===== src/rtl/sync_memory_rtl.sv =====
// sync_memory_rtl: single-port, word-addressed synchronous memory.
// One write or read is accepted per clock; accepted accesses are
// acknowledged by a one-cycle registered pulse on `response`. Reads return
// data one cycle after the request. A simultaneous write and read at the
// same address is treated as a write only.
module sync_memory_rtl #(
  parameter int ADDR_WIDTH = 4,
  parameter int DATA_WIDTH = 32,
  parameter int MEM_SIZE   = 16
) (
  input  logic                  clk,
  input  logic                  reset,
  input  logic                  wr,
  input  logic                  rd,
  input  logic [ADDR_WIDTH-1:0] addr,
  input  logic [DATA_WIDTH-1:0] wdata,
  output logic [DATA_WIDTH-1:0] rdata,
  output logic                  response
);

  // One extra bit lets the limit equal 2^ADDR_WIDTH without overflowing.
  localparam logic [ADDR_WIDTH:0] MemLimit = (ADDR_WIDTH + 1)'(MEM_SIZE);

  logic [DATA_WIDTH-1:0] mem_q [MEM_SIZE];
  logic [DATA_WIDTH-1:0] rdata_q, rdata_d;
  logic                  response_q, response_d;
  logic                  addr_ok;
  logic                  wr_en;
  logic                  rd_en;

  // Decode the request: write has priority, out-of-range addresses are dropped.
  always_comb begin
    // NOTE: every signal gets a default first so no path can infer a latch.
    addr_ok    = ({1'b0, addr} < MemLimit);
    wr_en      = wr && addr_ok;
    rd_en      = rd && !wr && addr_ok;
    response_d = wr_en || rd_en;
    rdata_d    = rdata_q;
    if (rd_en) begin
      rdata_d = mem_q[addr];
    end
  end

  // Storage array: cleared on reset, written on an accepted write.
  always_ff @(posedge clk or negedge reset) begin
    // NOTE: the array must read back as zero right after reset, so it is
    // built from resettable flops rather than an unreset RAM macro.
    if (!reset) begin
      for (int i = 0; i < MEM_SIZE; i++) begin
        mem_q[i] <= '0;
      end
    end else if (wr_en) begin
      // NOTE: non-blocking so a read at the same edge sees the old contents.
      mem_q[addr] <= wdata;
    end
  end

  // Output registers: read data holds between accepted reads.
  always_ff @(posedge clk or negedge reset) begin
    if (!reset) begin
      rdata_q    <= '0;
      response_q <= 1'b0;
    end else begin
      rdata_q    <= rdata_d;
      response_q <= response_d;
    end
  end

  assign rdata    = rdata_q;
  assign response = response_q;

endmodule


===== config.mk =====
export PLATFORM = ihp-sg13g2
export DESIGN_NAME = sync_memory_rtl
export DESIGN_NICKNAME = d
export VERILOG_FILES = /design/src/rtl/sync_memory_rtl.sv
export SDC_FILE = /design/constraint.sdc
export NUM_CORES = 1
export LEC_CHECK = 0
export BUFFER_PORTS_ARGS = -buffer_cell sg13g2_buf_4
export CAP_MARGIN = 20
export CORE_MARGIN = 20
export CORE_UTILIZATION = 40
export DETAILED_ROUTE_END_ITERATION = 8
export PLACE_DENSITY_LB_ADDON = 0.08
export SLEW_MARGIN = 0
export SYNTH_ARGS = -nofsm -noshare
export SYNTH_HDL_FRONTEND = slang
export SYNTH_SLANG_ARGS = --single-unit

===== constraint.sdc =====
create_clock -name clk -period 2.7 [get_ports clk]
set_input_delay 0 -clock clk [delete_from_list [all_inputs] [get_ports clk]]
set_output_delay 0 -clock clk [all_outputs]
set_load 0.1 [all_outputs]

==> impl_metrics.toml <==
[sta]
slew_violations = 0
finalCriticalPeriod_ps = 1750
worstMarginPinSlew_ps = 954
min_period_over_period = 0.648
rsz0062_at_grt = "false"
setup_viol = 0
fanout_violations = 1
hold_viol_final = 0
setup_tns_ps = 0
finClkSkew_ps = 4.76
relSlewSlack = 0.619
max_freq_mhz = 571

[layout]
drive_gt1_frac = 0.100
final_util = 0.458
num_antenna_cells = 0
final_cells = 2219
final_nets = 2248
syn_to_final_growth_pct = 12.1
final_area_um2 = 52700
fillCellCount = 6315

[pwr]
netSwitchingPower_mw = 4.44
pwr-share-comb = 0.115
p_int_mw = 20.1
power_density_nw_per_um2 = 466
seq_power_share = 0.566
p_leak_nw = 4320
swShare = 0.181
total_power_mw = 24.6
vdd_drop_max_mv = 5.51
p_clk_frac = 0.319

[floorplan]
core-area_um2 = 115000
ioPinCount = 73
die_width_um = 383
rows = 89
die_area_um2 = 147000
initial_core_util = 0.408
nWellTaps = 0
die_h_um = 383

[placed_design]
hpwl_mm = 71.7
port_buffers = 72
dp.cells = 2086
gp_congestion = 0.490
place_area_um2 = 47700

[grt]
grt_max_degree = 17
grt_pass1_wl_mm = 145
antenna_found_initial = 0
grt.overflow.total = 0
grt_pass1_vias = 17443
grt_use_total = 0.0877

[yosys]
ys_warn_count = 1
ys_ff_latch = 545
synthesis.area_um2 = 47000
synth_cells = 1878
ys_seq_area_frac = 0.568
yosys.cell_types.count = 29
avgSynthCellArea_um2 = 25.0
synth_flop_cell = "dfrbpq_1"
synth_nets = 1918

[clocking]
post-cts-setup-buffers = 0
cts_root_buf = "buf_16"
clock-sinks = 545
clkTransAtPathRegs_ps = 30
clk_path_buf_depth = 3
h-tree-depth = 4
hold_buffers = 34
cts_buffers = 86
post_cts_resized = 0
clock_latency_ps = 340
cts_tree = "done"

[worst_setup_path]
cp_max_fo = 8
path_common_cell = "buf_1"
cp_num_cells = 7
crit_chain = "buf_4 -> buf_1 -> buf_1 -> buf_1 -> nand4_1 -> buf_2 -> mux2_1"
worstReg2RegEnd = "rdata[13]$_DFFE_PN0P_"
setup.worst_path.end = "mem_q[390]$_DFFE_PN0P_"
end_kind = "register"
ff2ff_setup_slack_ps = 1640
critPathTopFamily = "buffers and inverters"
path_buf_inv = 5
r2r.worst_path.cells = 5
slowest_delay_ps = 810
rr_startpoint = "mem_q[301]$_DFFE_PN0P_"
worstPathArrival_ps = 1970
crit_type = "in -> reg"
cp-start-kind = "input port"
cp_slowest_cell = "nand4_1"
crit_required_ps = 2920
startpoint = "addr[1]"

[run_status]
violations = "fanout limit"
status = "finished, violations left"

[routing]
drt.antenna.violating_nets = 0
drtIter0Drc = 824
drt-vias-per-instance = 7.02
drt-total-wl_mm = 99.6
wl_per_cell_um = 44.9
num_vias = 15576
drcViolationCount = 0
drtPass1Iterations = 4

[worst_hold_path]
hold_class = "in -> reg"
hold_depth = 3

[run]
cap_violations = 0
==> cells in the mapped netlist (5+ instances only) <==
| cell type | number | area share |
|---|---|---|
| buf_8 | 55 | 0.028 |
| a21oi_1 | 43 | 0.0083 |
| a22oi_1 | 17 | 0.0039 |
| mux4_1 | 32 | 0.026 |
| o21ai_1 | 46 | 0.0089 |
| nor4_1 | 20 | 0.0046 |
| dfrbpq_1 | 545 | 0.57 |
| nand4_1 | 21 | 0.0049 |
| and2_1 | 35 | 0.0068 |
| nor2_1 | 116 | 0.018 |
| buf_1 | 70 | 0.011 |
| buf_2 | 33 | 0.0064 |
| or3_1 | 17 | 0.0046 |
| mux2_1 | 687 | 0.27 |
| nand3_1 | 48 | 0.0093 |
| buf_4 | 45 | 0.014 |
| buf_16 | 5 | 0.0048 |
| nand2_1 | 19 | 0.0029 |
| nor3_1 | 9 | 0.0017 |
==> final cells by class <==
class / count / area [µm²] / area share
Inverter: 2 / 18.1 / 0.000344
Multi-Input combinational cell: 1123 / 17300 / 0.328
Clock buffer: 98 / 4450 / 0.0843
Sequential cell: 545 / 26700 / 0.507
Timing Repair Buffer: 450 / 4240 / 0.0804
Clock inverter: 1 / 5.44 / 0.000103
==> kinds of logic (layout without fill, tap and decap cells) <==
logic type      after synthesis  count (layout)  share of synthesized area
mux                         719             719                      0.291
flops                       545             545                      0.568
buf+inv                     210             551                     0.0639
simple gates                298             298                     0.0559
compound gates              106             106                     0.0211
==> routing by layer <==
layer | GRT usage | wire, µm
Metal2 | 0.199 | 49600
Metal3 | 0.155 | 48900
Metal4 | 0.000313 | 1120
Metal5 | 0 | 0
==> worst reg2reg max path, stage delays in order, from the launching register on <==
cell	delay, ps
dfrbpq_1	170
mux4_1	200
nor2_1	70
nor4_1	80
nor4_1	320
nor2_1	90
==> how the worst min path moves through the flow <==
| stage | start | to | slack (ps) |
|---|---|---|---|
| 2_1_floorplan | reset | mem_q[0]$_DFFE_PN0P_ | 100 |
| 3_3_place_gp | rd | response$_DFF_PN0_ | 180 |
| 3_5_place_dp | rd | response$_DFF_PN0_ | 190 |
| 4_1_cts | wr | response$_DFF_PN0_ | 40 |
| 5_1_grt | wr | response$_DFF_PN0_ | 70 |
| 6_report | wr | response$_DFF_PN0_ | 100 |
==> registers in the layout, summed over array words and instances, names as in the netlist <==
| register | count |
|---|---|
| mem_q | 512 |
| rdata | 32 |
| response | 1 |
==> power groups by stage <==
stage	registers (mW)	logic, mW	clock network, mW
final	13.9	2.82	7.85
after global routing	14.0	3.05	8.17
after CTS	13.9	2.85	7.88
after detailed placement	14.0	2.80	0
after global placement	14.0	2.78	0
after floorplan	14.1	1.85	0
==> cell usage in the layout (no fill, tap or decap), types with 17 or more instances in the layout <==
| cell type | n |
|---|---|
| a21oi_1 | 43 |
| and2_1 | 35 |
| nand3_1 | 48 |
| nor4_1 | 20 |
| mux4_1 | 32 |
| nand2_1 | 19 |
| buf_4 | 78 |
| buf_2 | 35 |
| o21ai_1 | 46 |
| a22oi_1 | 17 |
| dlygate4sd3_1 | 34 |
| nand4_1 | 21 |
| mux2_1 | 687 |
| dfrbpq_1 | 545 |
| or3_1 | 17 |
| buf_1 | 301 |
| buf_16 | 98 |
| nor2_1 | 116 |
==> through the flow <==
step                setup WS (ps)  hold slack (ps)
CTS                           967             44.5
global route                  857             66.2
detailed placement            573              185
global placement              631              185
finish                        950              102
floorplan                    1790             97.0
Note: power is estimated with default switching activity, not from simulation.
